This run uses the IHP SG13G2 PDK with a modified .lib file. The gates' delay, capacitance and power values were changed, so the results differ from those of the original IHP SG13G2. The other PDK files (.lef, .gds, wire RC) are unchanged.

$ cat src/rtl/adc_spi_pkg.sv
// Shared constants for the serial ADC reader: timing defaults and FSM encoding.
package adc_spi_pkg;

  localparam int unsigned DEF_NB_ADC     = 12;
  localparam int unsigned DEF_NB_FRAME   = 16;
  localparam int unsigned DEF_LEAD_ZEROS = 4;
  localparam int unsigned DEF_CLK_DIV    = 2;
  localparam int unsigned DEF_T_QUIET    = 3;

  // System-clock cycles spent in SHIFT for the default timing.
  localparam int unsigned FRAME_CYCLES = 2 * DEF_CLK_DIV * DEF_NB_FRAME;

  localparam int unsigned ST_W = 3;
  typedef logic [ST_W-1:0] state_t;

  localparam logic [ST_W-1:0] IDLE     = 3'd0;
  localparam logic [ST_W-1:0] CS_SETUP = 3'd1;
  localparam logic [ST_W-1:0] SHIFT    = 3'd2;
  localparam logic [ST_W-1:0] CS_HOLD  = 3'd3;
  localparam logic [ST_W-1:0] QUIET    = 3'd4;

  // Counter width for a count range of 'bound' values, never below one bit.
  function automatic int unsigned cnt_w(input int unsigned bound);
    return (bound > 1) ? $clog2(bound) : 1;
  endfunction

endpackage

$ cat src/rtl/adc_spi_reader_if.sv
// Scan-controller handshake plus the SPI pins of the serial ADC reader.
interface adc_spi_reader_if #(
  parameter int unsigned NB_ADC = adc_spi_pkg::DEF_NB_ADC
);

  logic              i_adc_trig;
  logic              o_adc_done;
  logic [NB_ADC-1:0] o_adc_data;
  logic              o_busy;
  logic              o_overrun;
  logic              o_spi_cs_n;
  logic              o_spi_sclk;
  logic              i_spi_miso;

  // Reader side.
  modport slave (
    input  i_adc_trig, i_spi_miso,
    output o_adc_done, o_adc_data, o_busy, o_overrun, o_spi_cs_n, o_spi_sclk
  );

  // Scan controller / ADC side.
  modport master (
    output i_adc_trig, i_spi_miso,
    input  o_adc_done, o_adc_data, o_busy, o_overrun, o_spi_cs_n, o_spi_sclk
  );

endinterface

$ cat src/rtl/adc_spi_reader_sclk_gen.sv
// SCLK generator: half-period divider, registered sclk, rise and end-of-high strobes.
// While run is high it alternates high/low phases of CLK_DIV cycles, starting with
// a high phase; the CS setup time is that first high phase.
module spi_sclk_gen
  import adc_spi_pkg::*;
#(
  parameter int unsigned CLK_DIV = DEF_CLK_DIV
) (
  input  logic clk,
  input  logic rst_n,
  input  logic run,
  input  logic last_bit,
  output logic sclk,
  output logic rise_c,
  output logic bit_done_c
);

  localparam int unsigned      CNT_W    = cnt_w(CLK_DIV);
  localparam logic [CNT_W-1:0] CNT_LAST = CNT_W'(CLK_DIV - 1);

  logic [CNT_W-1:0] div_cnt;
  logic             phase_end_c;

  // Strobes for the edge that ends the current phase.
  always_comb begin
    phase_end_c = (div_cnt == CNT_LAST);
    rise_c      = run && !sclk && phase_end_c;
    bit_done_c  = run && sclk && phase_end_c;
  end

  // Divider and sclk register; sclk parks high when idle and after the last bit.
  always_ff @(posedge clk or negedge rst_n) begin
    if (!rst_n) begin
      div_cnt <= '0;
      sclk    <= 1'b1;
    end else if (!run) begin
      div_cnt <= '0;
      sclk    <= 1'b1;
    end else if (phase_end_c) begin
      div_cnt <= '0;
      if (!(sclk && last_bit)) sclk <= ~sclk;
    end else begin
      div_cnt <= div_cnt + CNT_W'(1);
    end
  end

endmodule

$ cat src/rtl/adc_spi_reader.sv
// Serial ADC front-end: runs one SPI read frame per trigger and presents the sample.
module adc_spi_reader
  import adc_spi_pkg::*;
#(
  parameter int unsigned NB_ADC     = DEF_NB_ADC,
  parameter int unsigned NB_FRAME   = DEF_NB_FRAME,
  parameter int unsigned LEAD_ZEROS = DEF_LEAD_ZEROS,
  parameter int unsigned CLK_DIV    = DEF_CLK_DIV,
  parameter int unsigned T_QUIET    = DEF_T_QUIET
) (
  input logic            clk,
  input logic            i_rst,
  adc_spi_reader_if.slave bus
);

  localparam int unsigned      BIT_W    = cnt_w(NB_FRAME);
  localparam logic [BIT_W-1:0] BIT_LAST = BIT_W'(NB_FRAME - 1);
  localparam int unsigned      Q_W      = cnt_w(T_QUIET);
  localparam logic [Q_W-1:0]   Q_LAST   = Q_W'(T_QUIET - 1);
  // Leading frame bits fall off the top of the shift register.
  localparam int unsigned      SR_W     = NB_FRAME - LEAD_ZEROS;

  state_t            state;
  state_t            state_nxt;
  logic [BIT_W-1:0]  bit_cnt;
  logic [Q_W-1:0]    q_cnt;
  logic [SR_W-1:0]   shift_reg;
  logic              last_bit_c;
  logic              sclk_run_c;
  logic              sclk;
  logic              rise_c;
  logic              bit_done_c;

  logic              cs_n;
  logic              done;
  logic [NB_ADC-1:0] adc_data;
  logic              busy;
  logic              overrun;

  spi_sclk_gen #(
    .CLK_DIV (CLK_DIV)
  ) u_sclk_gen (
    .clk        (clk),
    .rst_n      (i_rst),
    .run        (sclk_run_c),
    .last_bit   (last_bit_c),
    .sclk       (sclk),
    .rise_c     (rise_c),
    .bit_done_c (bit_done_c)
  );

  // State register.
  always_ff @(posedge clk or negedge i_rst) begin
    if (!i_rst) state <= IDLE;
    else        state <= state_nxt;
  end

  // Next-state logic and sclk generator control.
  always_comb begin
    state_nxt  = state;
    last_bit_c = (state == SHIFT) && (bit_cnt == BIT_LAST);
    sclk_run_c = (state == CS_SETUP) || (state == SHIFT);
    case (state)
      IDLE:     if (bus.i_adc_trig) state_nxt = CS_SETUP;
      CS_SETUP: if (bit_done_c) state_nxt = SHIFT;
      SHIFT:    if (bit_done_c && last_bit_c) state_nxt = CS_HOLD;
      CS_HOLD:  state_nxt = QUIET;
      QUIET:    if (q_cnt == Q_LAST) state_nxt = IDLE;
      default:  state_nxt = IDLE;
    endcase
  end

  // Frame bit counter and quiet-time counter; both saturate at their terminal count.
  always_ff @(posedge clk or negedge i_rst) begin
    if (!i_rst) begin
      bit_cnt <= '0;
      q_cnt   <= '0;
    end else begin
      if (state != SHIFT)                  bit_cnt <= '0;
      else if (bit_done_c && !last_bit_c)  bit_cnt <= bit_cnt + BIT_W'(1);
      if (state != QUIET)                  q_cnt <= '0;
      else if (q_cnt != Q_LAST)            q_cnt <= q_cnt + Q_W'(1);
    end
  end

  // MISO shift register, sampled only on the sclk rising edge.
  always_ff @(posedge clk or negedge i_rst) begin
    if (!i_rst)                         shift_reg <= '0;
    else if (state == IDLE)             shift_reg <= '0;
    else if (rise_c && state == SHIFT)  shift_reg <= {shift_reg[SR_W-2:0], bus.i_spi_miso};
  end

  // Registered outputs, decoded from the state being entered.
  always_ff @(posedge clk or negedge i_rst) begin
    if (!i_rst) begin
      cs_n     <= 1'b1;
      done     <= 1'b0;
      adc_data <= '0;
      busy     <= 1'b0;
      overrun  <= 1'b0;
    end else begin
      cs_n <= !((state_nxt == CS_SETUP) || (state_nxt == SHIFT));
      done <= (state_nxt == CS_HOLD);
      busy <= (state_nxt != IDLE);
      if (state == SHIFT && state_nxt == CS_HOLD)
        adc_data <= shift_reg[SR_W-1 -: NB_ADC];
      if (bus.i_adc_trig && state != IDLE)
        overrun <= 1'b1;
    end
  end

  assign bus.o_spi_cs_n = cs_n;
  assign bus.o_spi_sclk = sclk;
  assign bus.o_adc_done = done;
  assign bus.o_adc_data = adc_data;
  assign bus.o_busy     = busy;
  assign bus.o_overrun  = overrun;

endmodule

$ cat src/flat_wrapper.sv
// flat-port wrapper written by rule: the top's interface ports become plain ports
module adc_spi_reader_flat import adc_spi_pkg::*;
#(
  parameter int unsigned NB_ADC     = DEF_NB_ADC,
  parameter int unsigned NB_FRAME   = DEF_NB_FRAME,
  parameter int unsigned LEAD_ZEROS = DEF_LEAD_ZEROS,
  parameter int unsigned CLK_DIV    = DEF_CLK_DIV,
  parameter int unsigned T_QUIET    = DEF_T_QUIET
)
  (clk, i_rst, bus_i_adc_trig, bus_i_spi_miso, bus_o_adc_done, bus_o_adc_data, bus_o_busy, bus_o_overrun, bus_o_spi_cs_n, bus_o_spi_sclk);
  adc_spi_reader_if #(.NB_ADC(NB_ADC)) bus_i ();
  input logic clk;
  input logic i_rst;
  input wire logic [$bits(bus_i.i_adc_trig)-1:0] bus_i_adc_trig;
  input wire logic [$bits(bus_i.i_spi_miso)-1:0] bus_i_spi_miso;
  output wire logic [$bits(bus_i.o_adc_done)-1:0] bus_o_adc_done;
  output wire logic [$bits(bus_i.o_adc_data)-1:0] bus_o_adc_data;
  output wire logic [$bits(bus_i.o_busy)-1:0] bus_o_busy;
  output wire logic [$bits(bus_i.o_overrun)-1:0] bus_o_overrun;
  output wire logic [$bits(bus_i.o_spi_cs_n)-1:0] bus_o_spi_cs_n;
  output wire logic [$bits(bus_i.o_spi_sclk)-1:0] bus_o_spi_sclk;
  assign bus_i.i_adc_trig = bus_i_adc_trig;
  assign bus_i.i_spi_miso = bus_i_spi_miso;
  assign bus_o_adc_done = bus_i.o_adc_done;
  assign bus_o_adc_data = bus_i.o_adc_data;
  assign bus_o_busy = bus_i.o_busy;
  assign bus_o_overrun = bus_i.o_overrun;
  assign bus_o_spi_cs_n = bus_i.o_spi_cs_n;
  assign bus_o_spi_sclk = bus_i.o_spi_sclk;
  adc_spi_reader #(.NB_ADC(NB_ADC), .NB_FRAME(NB_FRAME), .LEAD_ZEROS(LEAD_ZEROS), .CLK_DIV(CLK_DIV), .T_QUIET(T_QUIET)) u_core (.clk(clk), .i_rst(i_rst), .bus(bus_i));
endmodule
$ cat config.mk
export PLATFORM = ihp-sg13g2
export DESIGN_NAME = adc_spi_reader_flat
export DESIGN_NICKNAME = d
export VERILOG_FILES = /design/src/rtl/adc_spi_pkg.sv /design/src/rtl/adc_spi_reader_if.sv /design/src/rtl/adc_spi_reader_sclk_gen.sv /design/src/rtl/adc_spi_reader.sv /design/src/flat_wrapper.sv
export SDC_FILE = /design/constraint.sdc
export NUM_CORES = 1
export LEC_CHECK = 0
export BUFFER_PORTS_ARGS = -buffer_cell sg13g2_buf_2
export CORE_MARGIN = 22
export CORE_UTILIZATION = 38
export CTS_BUF_LIST = sg13g2_buf_16
export DETAILED_ROUTE_END_ITERATION = 16
export LIB_FILES = /design/modified/sg13g2_stdcell_typ_1p20V_25C.lib
export SYNTH_ARGS = -nofsm -noshare
export SYNTH_HDL_FRONTEND = slang
export SYNTH_SLANG_ARGS = --single-unit
$ cat constraint.sdc
create_clock -name clk -period 1.2 [get_ports clk]
set_clock_uncertainty 0.05 [all_clocks]
set_input_delay 0.12 -clock clk [delete_from_list [all_inputs] [get_ports clk]]
set_output_delay 0.12 -clock clk [all_outputs]
set_load 0.005 [all_outputs]
$ cat ihp-sg13g2_excerpts/config.mk
# Some lines of ihp-sg13g2/config.mk
# A value set with ?= is a default, which the design's own settings replace.
export DONT_USE_CELLS += \
sg13g2_lgcp_1 \
sg13g2_sighold \
sg13g2_slgcp_1 \
sg13g2_dfrbp_2
export IO_PLACER_V ?= Metal2
export IO_PLACER_H ?= Metal3
export MIN_ROUTING_LAYER    ?= Metal2
export MAX_ROUTING_LAYER    ?= Metal5
$ cat ihp-sg13g2_excerpts/tech.lef
# Some lines of ihp-sg13g2/lef/sg13g2_tech.lef
LAYER Metal2
  TYPE ROUTING ;
  DIRECTION VERTICAL ;
  PITCH 0.48 ;
  WIDTH 0.20 ;
END Metal2
LAYER Metal3
  TYPE ROUTING ;
  DIRECTION HORIZONTAL ;
  PITCH 0.42 ;
  WIDTH 0.20 ;
END Metal3
LAYER Metal4
  TYPE ROUTING ;
  DIRECTION VERTICAL ;
  PITCH 0.48 ;
  WIDTH 0.20 ;
END Metal4
LAYER Metal5
  TYPE ROUTING ;
  DIRECTION HORIZONTAL ;
  PITCH 0.42 ;
  WIDTH 0.20 ;
END Metal5
# Some lines of ihp-sg13g2/lef/sg13g2_stdcell.lef
SITE CoreSite
  CLASS CORE ;
  SIZE 0.48 BY 3.78 ;
END CoreSite
$ cat ihp-sg13g2_excerpts/setRC.tcl
# Some lines of ihp-sg13g2/setRC.tcl
# kohm/um and pF/um, for estimates until the routed wires are extracted.
set_layer_rc -layer Metal2 -resistance 2.53519E-03 -capacitance 1.69121E-04
set_layer_rc -layer Metal3 -resistance 1.54329E-03 -capacitance 1.82832E-04
set_layer_rc -layer Metal4 -resistance 6.31424E-04 -capacitance 1.66454E-04
set_layer_rc -layer Metal5 -resistance 6.84051E-04 -capacitance 8.57431E-05
set_wire_rc -signal -resistance 2.07259E-03 -capacitance 1.73072E-04
set_wire_rc -clock -resistance 2.48603E-03 -capacitance 1.44812E-04
$ cat ihp-sg13g2_excerpts/modified/cells.lib
/* Modified .lib (not the original IHP SG13G2 values) */
/* An excerpt, not the whole library; the values are the modified ones that the flow read. Cells:
   for some kinds of gate, the type with the most total area after synthesis of run 1. Some cells of
   the worst setup path after synthesis of run 1 are included. Delay tables are given for some arcs
   of that path, cut to the rows and columns near its slews and loads. Of an arc's conditions, only
   those that set its delay on the path are kept. The other tables are samples, cut to their first
   index points. Everything else is left out. */
/* /design/modified/sg13g2_stdcell_typ_1p20V_25C.lib (modified) */
library (sg13g2_stdcell_typ_1p20V_25C) {
  delay_model : table_lookup;
  capacitive_load_unit (1,pf);
  leakage_power_unit : "1pW";
  time_unit : "1ns";
  voltage_unit : "1V";
  nom_voltage : 1.2;
  power_lut_template (POWER_7x7ds1) {
    variable_1 : input_transition_time;
    variable_2 : total_output_net_capacitance;
  }
  lu_table_template (TIMING_DELAY_7x7ds1) {
    variable_1 : input_net_transition;
    variable_2 : total_output_net_capacitance;
  }
  power_lut_template (passive_POWER_7x1ds1) {
    variable_1 : input_transition_time;
  }
  cell (sg13g2_a21oi_1) {
    area : 9.072;
    cell_leakage_power : 157.978;
    pin (Y) {
      direction : "output";
      function : "!((A1*A2)+B1)";
      timing () {
        related_pin : "A1";
        timing_sense : negative_unate;
        timing_type : combinational;
        cell_rise (TIMING_DELAY_7x7ds1) {
          index_1 ("0.0186, 0.0966");
          index_2 ("0.001, 0.0234");
          values ( \
            "0.0375282, 0.142962", \
            "0.0581182, 0.16893" \
          );
        }
      }
      internal_power () {
        related_pin : "B1";
        rise_power (POWER_7x7ds1) {
          index_1 ("0.0186, 0.0966");
          index_2 ("0.001, 0.0234");
          values ( \
            "0.00218273, 0.00261823", \
            "0.00212488, 0.00237601" \
          );
        }
      }
    }
    pin (A1) {
      direction : "input";
      capacitance : 0.00265225;
    }
    pin (A2) {
      direction : "input";
      capacitance : 0.00268355;
    }
    pin (B1) {
      direction : "input";
      capacitance : 0.0025329;
    }
  }
  cell (sg13g2_and4_2) {
    area : 16.3296;
    cell_leakage_power : 229.57;
    pin (X) {
      direction : "output";
      function : "(A*B*C*D)";
      timing () {
        related_pin : "B";
        timing_sense : positive_unate;
        timing_type : combinational;
        cell_rise (TIMING_DELAY_7x7ds1) {
          index_1 ("0.0186, 0.0966");
          index_2 ("0.001, 0.0468");
          values ( \
            "0.165199, 0.270682", \
            "0.197982, 0.303395" \
          );
        }
      }
    }
    pin (A) {
      direction : "input";
      capacitance : 0.00175652;
    }
    pin (B) {
      direction : "input";
      capacitance : 0.00184451;
    }
    pin (C) {
      direction : "input";
      capacitance : 0.00184289;
    }
    pin (D) {
      direction : "input";
      capacitance : 0.00184785;
    }
  }
  cell (sg13g2_buf_8) {
    area : 23.5872;
    cell_leakage_power : 644.202;
    pin (X) {
      direction : "output";
      function : "A";
      timing () {
        related_pin : "A";
        timing_sense : positive_unate;
        timing_type : combinational;
        cell_rise (TIMING_DELAY_7x7ds1) {
          index_1 ("0.0966, 0.174, 0.3294");
          index_2 ("0.001, 0.1872");
          values ( \
            "0.103046, 0.184465", \
            "0.130104, 0.213682", \
            "0.169228, 0.257716" \
          );
        }
      }
    }
    pin (A) {
      direction : "input";
      capacitance : 0.00728091;
    }
  }
  cell (sg13g2_dfrbpq_1) {
    area : 48.9888;
    cell_leakage_power : 551.357;
    pin (Q) {
      direction : "output";
      function : "IQ";
      timing () {
        related_pin : "CLK";
        timing_sense : non_unate;
        timing_type : rising_edge;
        cell_rise (TIMING_DELAY_7x7ds1) {
          index_1 ("0.0186, 0.0966");
          index_2 ("0.001, 0.0234");
          values ( \
            "0.132865, 0.188323", \
            "0.164801, 0.220747" \
          );
        }
      }
    }
    pin (CLK) {
      direction : "input";
      capacitance : 0.00299125;
      internal_power () {
        rise_power (passive_POWER_7x1ds1) {
          index_1 ("0.0186, 0.0966");
          values ( \
            "0.0128143, 0.0123662" \
          );
        }
      }
    }
    pin (D) {
      direction : "input";
      capacitance : 0.00153319;
    }
    pin (RESET_B) {
      direction : "input";
      capacitance : 0.00549359;
    }
    ff (IQ,IQN) {
      clear : "RESET_B'";
      clocked_on : "CLK";
      next_state : "D";
    }
  }
  cell (sg13g2_inv_1) {
    area : 5.4432;
    cell_leakage_power : 80.0141;
    pin (Y) {
      direction : "output";
      function : "!(A)";
      timing () {
        related_pin : "A";
        timing_sense : negative_unate;
        timing_type : combinational;
        cell_rise (TIMING_DELAY_7x7ds1) {
          index_1 ("0.0186, 0.0966");
          index_2 ("0.001, 0.0234, 0.039");
          values ( \
            "0.0172743, 0.0713134, 0.107635", \
            "0.0334601, 0.106998, 0.144767" \
          );
        }
      }
    }
    pin (A) {
      direction : "input";
      capacitance : 0.00240866;
    }
  }
  cell (sg13g2_mux2_1) {
    area : 18.144;
    cell_leakage_power : 394.142;
    pin (X) {
      direction : "output";
      function : "(!S*A0)+(S*A1)";
      timing () {
        related_pin : "S";
        timing_sense : negative_unate;
        timing_type : combinational;
        when : "(A0 * !A1)";
        cell_fall (TIMING_DELAY_7x7ds1) {
          index_1 ("0.0186, 0.0966");
          index_2 ("0.001, 0.0234");
          values ( \
            "0.133063, 0.196497", \
            "0.165112, 0.228477" \
          );
        }
      }
      internal_power () {
        related_pin : "S";
        rise_power (POWER_7x7ds1) {
          index_1 ("0.0186, 0.0966");
          index_2 ("0.001, 0.0234, 0.039");
          values ( \
            "0.00735218, 0.00766047, 0.00768274", \
            "0.0072782, 0.00757085, 0.00761816" \
          );
        }
      }
    }
    pin (A0) {
      direction : "input";
      capacitance : 0.00247469;
    }
    pin (A1) {
      direction : "input";
      capacitance : 0.0025673;
    }
    pin (S) {
      direction : "input";
      capacitance : 0.00449478;
    }
  }
  cell (sg13g2_nand2_1) {
    area : 7.2576;
    pin (Y) {
      direction : "output";
      function : "!(A*B)";
      timing () {
        related_pin : "B";
        timing_sense : negative_unate;
        timing_type : combinational;
        cell_fall (TIMING_DELAY_7x7ds1) {
          index_1 ("0.0186, 0.0966");
          index_2 ("0.001, 0.0234");
          values ( \
            "0.0269969, 0.0986948", \
            "0.0459647, 0.127096" \
          );
        }
      }
    }
    pin (A) {
      direction : "input";
      capacitance : 0.00259734;
    }
    pin (B) {
      direction : "input";
      capacitance : 0.00268031;
    }
  }
  cell (sg13g2_nand2b_1) {
    area : 9.072;
    cell_leakage_power : 140.194;
    pin (Y) {
      direction : "output";
      function : "!(!A_N*B)";
    }
    pin (A_N) {
      direction : "input";
      capacitance : 0.00201796;
    }
    pin (B) {
      direction : "input";
      capacitance : 0.00272283;
    }
  }
  cell (sg13g2_nor2_1) {
    area : 7.2576;
    cell_leakage_power : 64.6803;
    pin (Y) {
      direction : "output";
      function : "!(A+B)";
    }
    pin (A) {
      direction : "input";
      capacitance : 0.00282783;
    }
    pin (B) {
      direction : "input";
      capacitance : 0.00271473;
    }
  }
  cell (sg13g2_nor2_2) {
    area : 10.8864;
    pin (Y) {
      direction : "output";
      function : "!(A+B)";
      timing () {
        related_pin : "A";
        timing_sense : negative_unate;
        timing_type : combinational;
        cell_rise (TIMING_DELAY_7x7ds1) {
          index_1 ("0.0186, 0.0966, 0.174");
          index_2 ("0.001, 0.0234, 0.039");
          values ( \
            "0.0370309, 0.0998308, 0.142466", \
            "0.0589644, 0.128684, 0.172068", \
            "0.070115, 0.151086, 0.197" \
          );
        }
      }
    }
    pin (A) {
      direction : "input";
      capacitance : 0.00539709;
    }
    pin (B) {
      direction : "input";
      capacitance : 0.00521202;
    }
  }
  cell (sg13g2_o21ai_1) {
    area : 9.072;
    cell_leakage_power : 192.493;
    pin (Y) {
      direction : "output";
      function : "!((A1+A2)*B1)";
      timing () {
        related_pin : "A1";
        timing_sense : negative_unate;
        timing_type : combinational;
        cell_rise (TIMING_DELAY_7x7ds1) {
          index_1 ("0.0186, 0.0966");
          index_2 ("0.001, 0.0234");
          values ( \
            "0.0701836, 0.234808", \
            "0.100116, 0.268834" \
          );
        }
      }
    }
    pin (A1) {
      direction : "input";
      capacitance : 0.00249495;
    }
    pin (A2) {
      direction : "input";
      capacitance : 0.00247204;
    }
    pin (B1) {
      direction : "input";
      capacitance : 0.00237513;
    }
  }
  cell (sg13g2_or3_2) {
    area : 14.5152;
    cell_leakage_power : 141.42;
    pin (X) {
      direction : "output";
      function : "(A+B+C)";
      timing () {
        related_pin : "A";
        timing_sense : positive_unate;
        timing_type : combinational;
        cell_rise (TIMING_DELAY_7x7ds1) {
          index_1 ("0.0186, 0.0966, 0.174");
          index_2 ("0.001, 0.0468");
          values ( \
            "0.0871284, 0.173307", \
            "0.138347, 0.225353", \
            "0.175043, 0.264421" \
          );
        }
      }
    }
    pin (A) {
      direction : "input";
      capacitance : 0.00240469;
    }
    pin (B) {
      direction : "input";
      capacitance : 0.00234503;
    }
    pin (C) {
      direction : "input";
      capacitance : 0.00222894;
    }
  }
  cell (sg13g2_xnor2_1) {
    area : 14.5152;
    cell_leakage_power : 149.971;
    pin (Y) {
      direction : "output";
      function : "!(A^B)";
      timing () {
        related_pin : "A";
        timing_sense : non_unate;
        timing_type : combinational;
        cell_rise (TIMING_DELAY_7x7ds1) {
          index_1 ("0.0186, 0.0966, 0.174");
          index_2 ("0.001, 0.0234");
          values ( \
            "0.0598357, 0.205057", \
            "0.0901316, 0.240441", \
            "0.108952, 0.271004" \
          );
        }
      }
    }
    pin (A) {
      direction : "input";
      capacitance : 0.00477852;
    }
    pin (B) {
      direction : "input";
      capacitance : 0.00432506;
    }
  }
}
Results with the modified .lib:
Word level (Yosys, flattened, before mapping)
Index checks and enable logic that the tools add are counted.
Word-level totals
  register bits: 39
  input bits: 4
  output and inout bits: 17
Cells by class
  bitwise gates (word level): 1
  reduce and logical (&&, ||, !) cells: 23
  equality and inequality tests: 14
  add/sub/neg operators: 3
  muxes and demuxes: 16
Operator list (count)
  $mux 12: 2
  $pmux 3 s5: 1
  $eq 3x2->1 const B: 4
  $mux 3: 4
  $logic_and 1x1->1: 11
  $mux 4: 2
  $eq 3x1->1 const B: 2
  $reduce_bool 2->1: 3
  $reduce_bool 3->1: 2
  $mux 1: 5
  $add 4x1->4 const B: 1
  $eq 4x4->1 const B: 1
  $mux 2: 2
  $ne 2x2->1 const B: 2
  $eq 3x3->1 const B: 1
  $logic_not 1->1: 3
  $logic_not 3->1: 1
  $ne 3x2->1 const B: 1
  $ne 3x3->1 const B: 1
  $add 2x1->2 const B: 1
  $eq 2x2->1 const B: 1
  $logic_or 1x1->1: 2
  $ne 2x1->1 const B: 1
  $reduce_and 2->1: 1
  2 further kinds: 2

Depth between registers and ports, before layout
Gate-level depths: netlist of run 1.
  word-level depth: 10
  depth in mapped cells: 6
  gate-level depth less buffers: 4

By module
From an unflattened synthesis of run 1, not the netlist that was laid out.
Second synthesis, totals
  cell total of the unflattened synthesis: 158
  area, all modules: 3086.3 µm²
By module, submodules not included
  adc_spi_reader: times used 1, cells an instance 147, area an instance 2912.1 µm²
  spi_sclk_gen: times used 1, cells an instance 11, area an instance 174.2 µm²

Worst setup path before layout of run 1
OpenSTA, ideal clock, no wires.
  kind: reg2reg
  from: reg u_core.bit_cnt[0]
  to: reg u_core.adc_data[0], in the netlist u_core.bus.o_adc_data[0]
  setup time: 103 ps
  slack: 256 ps
  path buffers: 1
  arrival time: 791 ps
  cell stages (with the launch flop): 6
  cells stage by stage: dfrbpq_1 -> and4_2 -> nand2_1 -> nor2_2 -> buf_8 -> mux2_1
On the way
  longest elaborated chain between the ends: 7
Ends and longest elaborated chain
  from (decl): RTL line adc_spi_reader.sv:25  | logic [BIT_W-1:0] bit_cnt;
  from (signal assigned): RTL line adc_spi_reader.sv:80  | else if (bit_done_c && !last_bit_c) bit_cnt <= bit_cnt + BIT_W'(1);
  $eq 4x4->1: RTL line adc_spi_reader.sv:61  | last_bit_c = (state == SHIFT) && (bit_cnt == BIT_LAST);
  $logic_and 1x1->1: RTL line adc_spi_reader.sv:61
  $logic_and 1x1->1: RTL line adc_spi_reader.sv:66  | SHIFT: if (bit_done_c && last_bit_c) state_nxt = CS_HOLD;
  $mux 3: RTL line adc_spi_reader.sv:66
  $pmux 3 s5: RTL line adc_spi_reader.sv:63  | case (state)
  $eq 3x2->1: RTL line adc_spi_reader.sv:105  | if (state == SHIFT && state_nxt == CS_HOLD)
  $logic_and 1x1->1: RTL line adc_spi_reader.sv:105
  to (signal assigned): RTL line adc_spi_reader.sv:106  | adc_data <= shift_reg[SR_W-1 -: NB_ADC];
  to (decl): RTL line adc_spi_reader.sv:36  | logic [NB_ADC-1:0] adc_data;
No other way between the ends.
A chain may end at the register's enable or synchronous reset.

Worst setup path after layout of run 1
  from: reg u_core.bit_cnt[0]
  to: reg u_core.adc_data[5], in the netlist u_core.bus.o_adc_data[5]
Same word-level chain as after synthesis.

Use of the excerpt's cells after synthesis of run 1
Cells by type
  dfrbpq_1: count 39, area 1910.6 µm²
  mux2_1: count 9, area 163.3 µm²
  a21oi_1: count 17, area 154.2 µm²
  nand2b_1: count 17, area 154.2 µm²
  nand2_1: count 19, area 137.9 µm²
  buf_8: count 3, area 70.8 µm²
  nor2_1: count 6, area 43.5 µm²
  o21ai_1: count 4, area 36.3 µm²
  xnor2_1: count 2, area 29.0 µm²
  inv_1: count 5, area 27.2 µm²
  and4_2: count 1, area 16.3 µm²
  or3_2: count 1, area 14.5 µm²
  nor2_2: count 1, area 10.9 µm²
  types not in the excerpt (14): count 25, area 299.4 µm²
  total: count 149, area 3068.2 µm²

Cell delays on the worst setup path before layout of run 1
OpenSTA, ideal clock, no wires.
Launch
  kind: reg2reg
  launch clock arrival: 0.0000 ns
Arcs
  dfrbpq_1: timing arc CLK to Q, transitions rise to rise, input slew 0.0000 ns, fanout 5, load 0.0149 pF, arc delay 0.1596 ns, arrival at the output 0.1596 ns
  and4_2: timing arc B to X, transitions rise to rise, input slew 0.0599 ns, fanout 3, load 0.0084 pF, arc delay 0.1995 ns, arrival at the output 0.3591 ns
  nand2_1: timing arc B to Y, transitions rise to fall, input slew 0.0556 ns, fanout 2, load 0.0080 pF, arc delay 0.0598 ns, arrival at the output 0.4189 ns
  nor2_2: timing arc A to Y, transitions fall to rise, input slew 0.0519 ns, fanout 4, load 0.0210 pF, arc delay 0.1051 ns, arrival at the output 0.5240 ns
  buf_8: timing arc A to X, transitions rise to rise, input slew 0.1011 ns, fanout 10, load 0.0424 pF, arc delay 0.1227 ns, arrival at the output 0.6467 ns
  mux2_1: timing arc S to X, transitions rise to fall, input slew 0.0415 ns, fanout 1, load 0.0015 pF, arc delay 0.1440 ns, arrival at the output 0.7907 ns
End of the path
  arrival time: 0.7907 ns
  required time: 1.0468 ns
  slack: 0.2562 ns

Results with the modified .lib:
==> results of run 1 <==
==> layout make-up <==
| class | count | area [um^2] | area share (%) |
|---|---|---|---|
| sequential | 39 | 1910 | 52.0 |
| multi-input combinational | 98 | 1020 | 27.8 |
| clock buffer | 9 | 408 | 11.1 |
| timing repair buffer | 36 | 301 | 8.20 |
| inverter | 5 | 27.2 | 0.741 |
| clock inverter | 1 | 5.44 | 0.148 |
==> how the worst max path moves through the flow <==
| stage | depth (start not counted) | start | to | slack (ns) |
|---|---|---|---|---|
| global route | 5 | u_core.bit_cnt[0]$_DFFE_PN0P_ | u_core.bus.o_adc_data[5]$_DFFE_PN0P_ | 0.04 |
| global placement | 5 | u_core.bit_cnt[0]$_DFFE_PN0P_ | u_core.bus.o_adc_data[7]$_DFFE_PN0P_ | 0.14 |
| floorplan | 5 | u_core.bit_cnt[0]$_DFFE_PN0P_ | u_core.bus.o_adc_data[0]$_DFFE_PN0P_ | 0.26 |
| finish | 5 | u_core.bit_cnt[0]$_DFFE_PN0P_ | u_core.bus.o_adc_data[5]$_DFFE_PN0P_ | 0.10 |
| CTS | 5 | u_core.bit_cnt[0]$_DFFE_PN0P_ | u_core.bus.o_adc_data[5]$_DFFE_PN0P_ | 0.1 |
| detailed placement | 5 | u_core.bit_cnt[0]$_DFFE_PN0P_ | u_core.bus.o_adc_data[5]$_DFFE_PN0P_ | 0.11 |
==> cell families after synthesis <==
group,count (synthesis),synth area share [%]
AOI/OAI and AO/OA,23,7.10
xor gates and xnor gates,3,1.42
muxes,12,7.27
and+or+nand+nor,60,17.4
DFF,39,62.3
buffers and inverters,12,4.49
==> layer usage <==
metal	global-route usage, %	routed length, um	part of all wire (%)
Metal2	9.72	2590	58
Metal3	5.57	1830	41
Metal4	0	31	0.70
Metal5	0	0	0
==> cell usage in the layout, fill, tap and decap left out <==
cell type   n
a21o_1      1
a21oi_1    17
a221oi_1    1
and4_2      1
buf_1      14
buf_16      9
buf_2      22
dfrbpq_1   39
inv_1       6
mux2_1      9
mux2_2      3
nand2_1    19
nand2b_1   17
nand2b_2    2
nand3_1     5
nand4_1     1
nor2_1      6
nor2_2      1
nor2b_1     1
nor3_1      4
nor3_2      1
nor4_1      1
o21ai_1     4
or3_2       1
xnor2_1     2
xor2_1      1
==> worst max-delay path: cells and delay by family, from the launching register on <==
| family | cells | cell delay (ns) |
|---|---|---|
| flops | 1 | 0.18 |
| buf+inv | 1 | 0.16 |
| mux | 1 | 0.17 |
| simple gates | 3 | 0.45 |
==> report_power, final <==
part | switching [mW] | total [mW] | internal (mW)
Sequential | 0.00900 | 2.02 | 2.01
Clock | 0.388 | 1.86 | 1.47
Combinational | 0.0239 | 0.0390 | 0.0150
==> metrics by stage <==
| stage | instances | hold WS [ns] |
|---|---|---|
| after global placement | 178 | 0.165 |
| after detailed placement | 178 | 0.170 |
| after floorplan | 149 | 0.152 |
| after global routing | 188 | 0.0469 |
| final | 188 | 0.0519 |
| after CTS | 188 | 0.0429 |
==> flow_metrics.py, run 1 <==
metrics = {
    "place": {
        "place_congestion": 0.472,
        "dpl-instance-area_um2": 3260,
        "dp_slack_ns": 0.109,
        "dp.final_hpwl_mm": 3.40,
        "port_buffers": 20,
    },
    "clock_tree": {
        "clk_latency_ns": 0.17,
        "clk_pin_slew_ns": 0.02,
        "htree_levels": 3,
        "clock-sinks": 39,
        "hold_buffers": 0,
        "cts_resized": 0,
        "clk_root_buffer_cell": "buf_16",
        "cts_buffer_depth": 2,
        "post-cts-setup-buffer-count": 0,
        "cts_tree": "done",
        "cts_inserted_buffers": 9,
    },
    "layout": {
        "layout-drive-gt1-share_pct": 21.3,
        "final_area_um2": 3670,
        "fillers": 458,
        "syn2layout_area_growth_pct": 19.7,
        "antennaDiodeCount": 0,
        "final_core_util_pct": 47.1,
        "layout.nets": 193,
    },
    "synthesis": {
        "yosys.cell_types.count": 27,
        "netlist_area_um2": 3070,
        "synth_area_leader_cell": "dfrbpq_1",
        "synth_top_area_share_pct": 62.3,
        "syn_avg_cell_area_um2": 20.6,
        "syn_inst": 149,
        "yosysSeqAreaShare_pct": 62.3,
        "ys_seq_elements": 39,
        "synth_flop_cell": "dfrbpq_1",
        "synth_most_common_cell": "dfrbpq_1",
        "synth_common_cells": "dfrbpq_1 (39), nand2_1 (19), a21oi_1 (17), nand2b_1 (17), mux2_1 (9)",
        "syn-num-nets": 153,
        "yosys-top-cells-area": "dfrbpq_1 (62%), mux2_1 (5.3%), a21oi_1 (5.0%)",
        "yosysWarnings": 1,
    },
    "grt": {
        "grt_max_degree": 9,
        "grt_pass1_wl_mm": 6.96,
        "grt_use_total_pct": 3.69,
        "grt_pass1_vias": 1138,
        "grt_overflow": 0,
        "antenna_found_initial": 0,
    },
    "pwr": {
        "peakVddDrop_v": 0.00795,
        "p_per_area_nw_per_um2": 1070,
        "leakage_nw": 395,
        "power_mw": 3.91,
    },
    "timing": {
        "rsz0062_at_grt": "no",
        "tns_ns": 0,
        "period_needed_ns": 1.10,
        "setup_ws_ns": 0.104,
        "clock.fmax_mhz": 912,
        "hold_viol": 0,
        "fanout_violations": 0,
        "max-slew-margin-rel_pct": 88.0,
        "tightest_slew_ns": 0.300,
        "slew_violations": 0,
        "setup_violations": 0,
        "post-route-period-util_pct": 91.3,
    },
    "status": {
        "outcome": "finished clean",
    },
    "die": {
        "die_x_um": 134,
        "die_height_um": 134,
        "die-area_um2": 17900,
        "core-area_um2": 7800,
        "initial_core_util_pct": 39.3,
        "io_pins": 21,
        "placementRows": 23,
        "tap_cells": 0,
    },
    "setup_path": {
        "worst-path-max-fanout": 7,
        "slowest_stage": "and4_2",
        "cp.arrival_ns": 1.11,
        "end_kind": "register",
        "crit_path_max_incr_delay_ns": 0.22,
        "crit_type": "reg2reg",
        "rr_worst_depth": 5,
        "worst_ep_required_time_ns": 1.22,
        "worst_setup_path_start_kind": "register",
        "r2r_setup_slack_ns": 0.10,
        "worstPathCellList": "and4_2 -> nand2_1 -> nor2_2 -> buf_1 -> mux2_1",
        "r2r_start": "u_core.bit_cnt[0]$_DFFE_PN0P_",
        "timing.rr.end": "u_core.bus.o_adc_data[5]$_DFFE_PN0P_",
    },
    "routing": {
        "dr.pass1.iters": 3,
        "ant_nets": 0,
        "vias_per_cell": 5.80,
        "vias": 1090,
        "wl_mm": 4.45,
        "drt-wirelength-per-cell_um": 23.6,
        "drc_errors": 0,
        "drtIter0Drc": 40,
    },
    "worst_hold_path": {
        "hold_path_startpoint": "bus_i_spi_miso",
        "hp-class": "in2reg",
        "hold_path_depth": 3,
        "hold_end": "u_core.shift_reg[0]$_DFFE_PN0P_",
    },
    "run": {
        "drv_cap": 0,
    },
}
(Power assumes the default switching activity.)
==> inputs of run 2 (changes only) <==
Settings changed: REMOVE_ABC_BUFFERS from default to 1.
Results with the modified .lib:
==> run 2 against run 1 <==
Compared with the run above: clock power about the same; die area unchanged; via count up 5.0%; largest cell class unchanged; highest routed layer unchanged.
==> flow_metrics.py, run 2 (synthesized netlist as in run 1, its figures left out) <==
metrics = {
    "clock_tree": {
        "cts_buffer_depth": 2,
        "cts_resized": 0,
        "clock-sinks": 39,
        "clk_pin_slew_ns": 0.02,
        "htree_levels": 3,
        "cts_inserted_buffers": 9,
        "cts_tree": "done",
        "hold_buffers": 0,
        "clk_latency_ns": 0.17,
        "clk_root_buffer_cell": "buf_16",
        "post-cts-setup-buffer-count": 0,
    },
    "routing": {
        "ant_nets": 0,
        "vias": 1145,
        "drc_errors": 0,
        "drtIter0Drc": 38,
        "vias_per_cell": 6.03,
        "dr.pass1.iters": 4,
        "drt-wirelength-per-cell_um": 23.9,
        "wl_mm": 4.55,
    },
    "setup_path": {
        "cp.arrival_ns": 1.10,
        "worst_setup_path_start_kind": "register",
        "worst-path-max-fanout": 6,
        "end_kind": "register",
        "r2r_start": "u_core.bit_cnt[0]$_DFFE_PN0P_",
        "worst_ep_required_time_ns": 1.22,
        "worstPathCellList": "and4_2 -> nand2_1 -> nor2_2 -> buf_2 -> mux2_1",
        "cp_top_family": "simple AND/OR/NAND/NOR gates",
        "crit_type": "reg2reg",
        "worst-path-buf-inv": 1,
        "timing.rr.end": "u_core.bus.o_adc_data[9]$_DFFE_PN0P_",
        "r2r_setup_slack_ns": 0.12,
        "crit_start": "u_core.bit_cnt[0]$_DFFE_PN0P_",
        "slowest_stage": "and4_2",
        "crit_path_max_incr_delay_ns": 0.21,
        "rr_worst_depth": 5,
        "crit_cells": 5,
    },
    "layout": {
        "layout-drive-gt1-share_pct": 21.1,
        "syn2layout_area_growth_pct": 20.2,
        "layout.nets": 195,
        "final_common_cell": "dfrbpq_1",
        "antennaDiodeCount": 0,
        "fillers": 433,
        "final_cell_mix": "dfrbpq_1 (39), buf_2 (22), nand2_1 (19), a21oi_1 (17), nand2b_1 (17)",
    },
    "worst_hold_path": {
        "hold_end": "u_core.shift_reg[0]$_DFFE_PN0P_",
        "hp-class": "in2reg",
        "hold_path_depth": 3,
        "hold_path_startpoint": "bus_i_spi_miso",
    },
    "die": {
        "tap_cells": 0,
        "initial_core_util_pct": 39.3,
        "core-area_um2": 7800,
        "die_x_um": 134,
        "die-area_um2": 17900,
        "io_pins": 21,
        "die_height_um": 134,
        "placementRows": 23,
    },
    "pwr": {
        "leakage_nw": 399,
        "peakVddDrop_v": 0.00800,
        "p_per_area_nw_per_um2": 1060,
    },
    "timing": {
        "setup_ws_ns": 0.120,
        "rsz0062_at_grt": "no",
        "period_needed_ns": 1.08,
        "tightest_slew_ns": 0.261,
        "tns_ns": 0,
        "fanout_violations": 0,
        "hold_viol": 0,
        "setup_violations": 0,
        "slew_violations": 0,
        "post-route-period-util_pct": 90.0,
        "clock.fmax_mhz": 926,
        "max-slew-margin-rel_pct": 89.6,
    },
    "grt": {
        "grt_pass1_vias": 1148,
        "grt_max_degree": 9,
        "grt_overflow": 0,
        "grt_use_total_pct": 3.76,
        "antenna_found_initial": 0,
        "grt_pass1_wl_mm": 7.21,
    },
    "run": {
        "drv_cap": 0,
    },
    "place": {
        "dp.final_hpwl_mm": 3.49,
        "dp_slack_ns": 0.114,
        "port_buffers": 20,
        "place_congestion": 0.478,
    },
    "status": {
        "outcome": "finished clean",
    },
}
-- run 2: cell types whose count changed in the layout (fill, tap and decap cells not counted), sizes merged --
| cell | change |
|---|---|
| buf | +2 |
-- run 2: worst max path at each step --
| stage | endpoint | slack, ns |
|---|---|---|
| floorplan | u_core.bus.o_adc_data[1]$_DFFE_PN0P_ | 0.21 |
| global placement | u_core.bus.o_adc_data[9]$_DFFE_PN0P_ | 0.14 |
| detailed placement | u_core.bus.o_adc_data[9]$_DFFE_PN0P_ | 0.11 |
| CTS | u_core.bus.o_adc_data[8]$_DFFE_PN0P_ | 0.11 |
| global route | u_core.bus.o_adc_data[9]$_DFFE_PN0P_ | 0.05 |
| finish | u_core.bus.o_adc_data[9]$_DFFE_PN0P_ | 0.12 |
-- run 2: area by class of cell --
type | count | area [um^2] | share of cell area [%]
clock buffer | 9 | 408 | 11.1
sequential | 39 | 1910 | 51.8
timing repair buffer | 38 | 316 | 8.56
multi-input combinational | 98 | 1020 | 27.7
inverter | 5 | 27.2 | 0.738
clock inverter | 1 | 5.44 | 0.148
-- run 2: metrics by stage --
| stage | area, um^2 | instances | hold slack [ns] | util (%) | total power, mW |
|---|---|---|---|---|---|
| global placement | 3270 | 180 | 0.164 | 41.9 | 2.07 |
| floorplan | 2960 | 142 | 0.152 | - | 2.04 |
| global route | 3690 | 190 | 0.0519 | 47.2 | 3.99 |
| detailed placement | 3270 | 180 | 0.173 | 41.9 | 2.07 |
| finish | 3690 | 190 | 0.0559 | 47.2 | 3.91 |
| CTS | 3690 | 190 | 0.0479 | 47.2 | 3.93 |
-- run 2: worst reg2reg max path, delay by kind of cell (launching register included) --
kind | cells | stage delay (ns)
simple gates | 3 | 0.42
flops | 1 | 0.18
mux | 1 | 0.16
buf+inv | 1 | 0.17
-- run 2: per-layer routing --
metal	global-route usage [%]	share of wire (%)	up-vias	wire, um
Metal1	-	-	615	-
Metal4	0	2.1	0	95
Metal3	5.55	41	16	1860
Metal2	10.1	57	514	2600
Metal5	0	0	-	0
-- run 2: power breakdown --
group	internal [mW]	switching [mW]	total [mW]
registers	2.01	0.00957	2.02
logic	0.0156	0.0245	0.0402
clock network	1.47	0.385	1.85
==> inputs of run 3 (changes only) <==
Settings changed: CORE_UTILIZATION 38 to 56, PLACE_DENSITY from default to 0.8.
Results with the modified .lib:
==> run 3 against run 2 <==
Compared with the run above: critical path depth did not move; final area decreased by 0.44%; non-clock buffer count shrank 2; core utilization grew 22 points; highest routed layer unchanged; final cell count down 1.1%; routed wire length increased by 14%; clock power barely moved; clock-buffer cell count is the same; total power about the same; critical endpoint is now u_core.bus.o_adc_data[7]$_DFFE_PN0P_; register-to-register slack lost 0.02 ns.
==> flow_metrics.py, run 3 (synthesized netlist as in run 1, its figures left out) <==
metrics = {
    "status": {
        "outcome": "finished clean",
    },
    "clock_tree": {
        "cts_tree": "done",
        "post-cts-setup-buffer-count": 0,
        "clock-sinks": 39,
        "cts_buffer_depth": 2,
        "clk_root_buffer_cell": "buf_16",
        "clk_pin_slew_ns": 0.02,
        "cts_inserted_buffers": 9,
        "htree_levels": 3,
        "clk_latency_ns": 0.17,
    },
    "timing": {
        "clock.fmax_mhz": 907,
        "period_needed_ns": 1.10,
        "post-route-period-util_pct": 91.8,
        "tns_ns": 0,
        "slew_violations": 0,
        "setup_violations": 0,
        "tightest_slew_ns": 0.252,
        "max-slew-margin-rel_pct": 90.0,
        "hold_viol": 0,
        "fanout_violations": 0,
        "rsz0062_at_grt": "no",
    },
    "die": {
        "placementRows": 19,
        "core-area_um2": 5310,
        "die-area_um2": 13900,
        "die_height_um": 118,
        "die_x_um": 118,
        "io_pins": 21,
        "tap_cells": 0,
        "initial_core_util_pct": 57.8,
    },
    "setup_path": {
        "cp_top_family": "simple AND/OR/NAND/NOR gates",
        "worst_setup_path_start_kind": "register",
        "cp.arrival_ns": 1.12,
        "worst-path-buf-inv": 1,
        "crit_type": "reg2reg",
        "slowest_stage": "and4_2",
        "crit_start": "u_core.bit_cnt[0]$_DFFE_PN0P_",
        "worst-path-max-fanout": 6,
        "r2r_start": "u_core.bit_cnt[0]$_DFFE_PN0P_",
        "worst_ep_required_time_ns": 1.22,
        "crit_path_max_incr_delay_ns": 0.21,
        "end_kind": "register",
        "worstPathCellList": "and4_2 -> nand2_1 -> nor2_2 -> buf_1 -> mux2_1",
    },
    "worst_hold_path": {
        "hold_path_startpoint": "bus_i_spi_miso",
        "hp-class": "in2reg",
    },
    "pwr": {
        "p_switching_mw": 0.422,
        "leakage_nw": 179,
        "p_int_mw": 3.49,
        "clkPwrFrac_pct": 47.3,
        "power_mw": 3.92,
        "pwr-share-seq_pct": 51.6,
        "combinationalPowerShare_pct": 1.0,
        "peakVddDrop_v": 0.00574,
        "p_per_area_nw_per_um2": 1070,
        "swShare_pct": 10.8,
    },
    "routing": {
        "drt-wirelength-per-cell_um": 27.5,
        "dr.pass1.iters": 4,
        "wl_mm": 5.18,
        "ant_nets": 0,
        "drtIter0Drc": 110,
        "vias": 1207,
        "vias_per_cell": 6.42,
        "drc_errors": 0,
    },
    "grt": {
        "grt_pass1_wl_mm": 8.21,
        "grt_pass1_vias": 1218,
        "grt_use_total_pct": 5.51,
        "grt_overflow": 0,
        "grt_max_degree": 9,
        "antenna_found_initial": 0,
    },
    "layout": {
        "antennaDiodeCount": 0,
        "syn2layout_area_growth_pct": 19.6,
        "final_common_cell": "dfrbpq_1",
        "final_cell_mix": "dfrbpq_1 (39), buf_2 (21), nand2_1 (19), a21oi_1 (17), nand2b_1 (17)",
        "final_area_um2": 3670,
        "layout.nets": 193,
        "layout-drive-gt1-share_pct": 20.7,
    },
    "place": {
        "dp.final_hpwl_mm": 3.58,
        "dpl-instance-area_um2": 3260,
        "port_buffers": 20,
        "place_congestion": 0.515,
    },
    "run": {
        "drv_cap": 0,
    },
}
run 3: power by group through the flow:
stage	clock network, mW	registers (mW)	logic [mW]
after floorplan	0	2.03	0.0109
after global placement	0	2.03	0.0376
after detailed placement	0	2.03	0.0400
after CTS	1.87	2.02	0.0412
after global routing	1.92	2.02	0.0450
final	1.85	2.02	0.0410
run 3: per-layer routing:
| metal | wire length, um | up-vias | share of wire (%) | GRT usage [%] |
|---|---|---|---|---|
| Metal1 | - | 615 | - | - |
| Metal2 | 3040 | 557 | 59 | 15.7 |
| Metal3 | 1920 | 35 | 37 | 7.21 |
| Metal4 | 217 | 0 | 4.2 | 0.345 |
| Metal5 | 0 | - | 0 | 0 |
run 3: repair_timing:
item	CTS	global route
gates resized for setup	0	1
setup endpoints to repair	0	2
hold buffers	0	0
run 3: area by class of cell:
type / instances / area, um^2
Fill cell: 216 / 1640
Clock inverter: 1 / 5.44
Inverter: 5 / 27.2
Timing Repair Buffer: 36 / 299
Sequential cell: 39 / 1910
Multi-Input combinational cell: 98 / 1020
Clock buffer: 9 / 408
run 3: through the flow:
stage / worst slack, ns / cells / utilization, % / hold WS, ns
5_1_grt: 0.0297 / 188 / 69.1 / 0.0512
6_report: 0.0978 / 188 / 69.1 / 0.0549
4_1_cts: 0.0694 / 188 / 69.1 / 0.0497
3_3_place_gp: 0.152 / 178 / 61.3 / 0.165
3_5_place_dp: 0.0991 / 178 / 61.3 / 0.162
2_1_floorplan: 0.208 / 142 / - / 0.152
run 3: worst paths after layout:
check                                                       end  slack (ns)  cells after the start
setup / recovery           u_core.bus.o_adc_data[7]$_DFFE_PN0P_         0.1                      5
hold / removal                  u_core.shift_reg[0]$_DFFE_PN0P_        0.05                      3
setup reg to reg           u_core.bus.o_adc_data[7]$_DFFE_PN0P_         0.1                      5
hold reg to reg                     u_core.q_cnt[0]$_DFFE_PN0P_        0.18                      1
max in group asynchronous  u_core.bus.o_adc_data[2]$_DFFE_PN0P_        0.64                      2
min in group asynchronous      u_core.shift_reg[11]$_DFFE_PN0P_        0.14                      1
run 3: worst min-delay path, cell delays in order:
cell	delay, ns
buf_2	0.06
nand2_1	0.02
a21oi_1	0.04
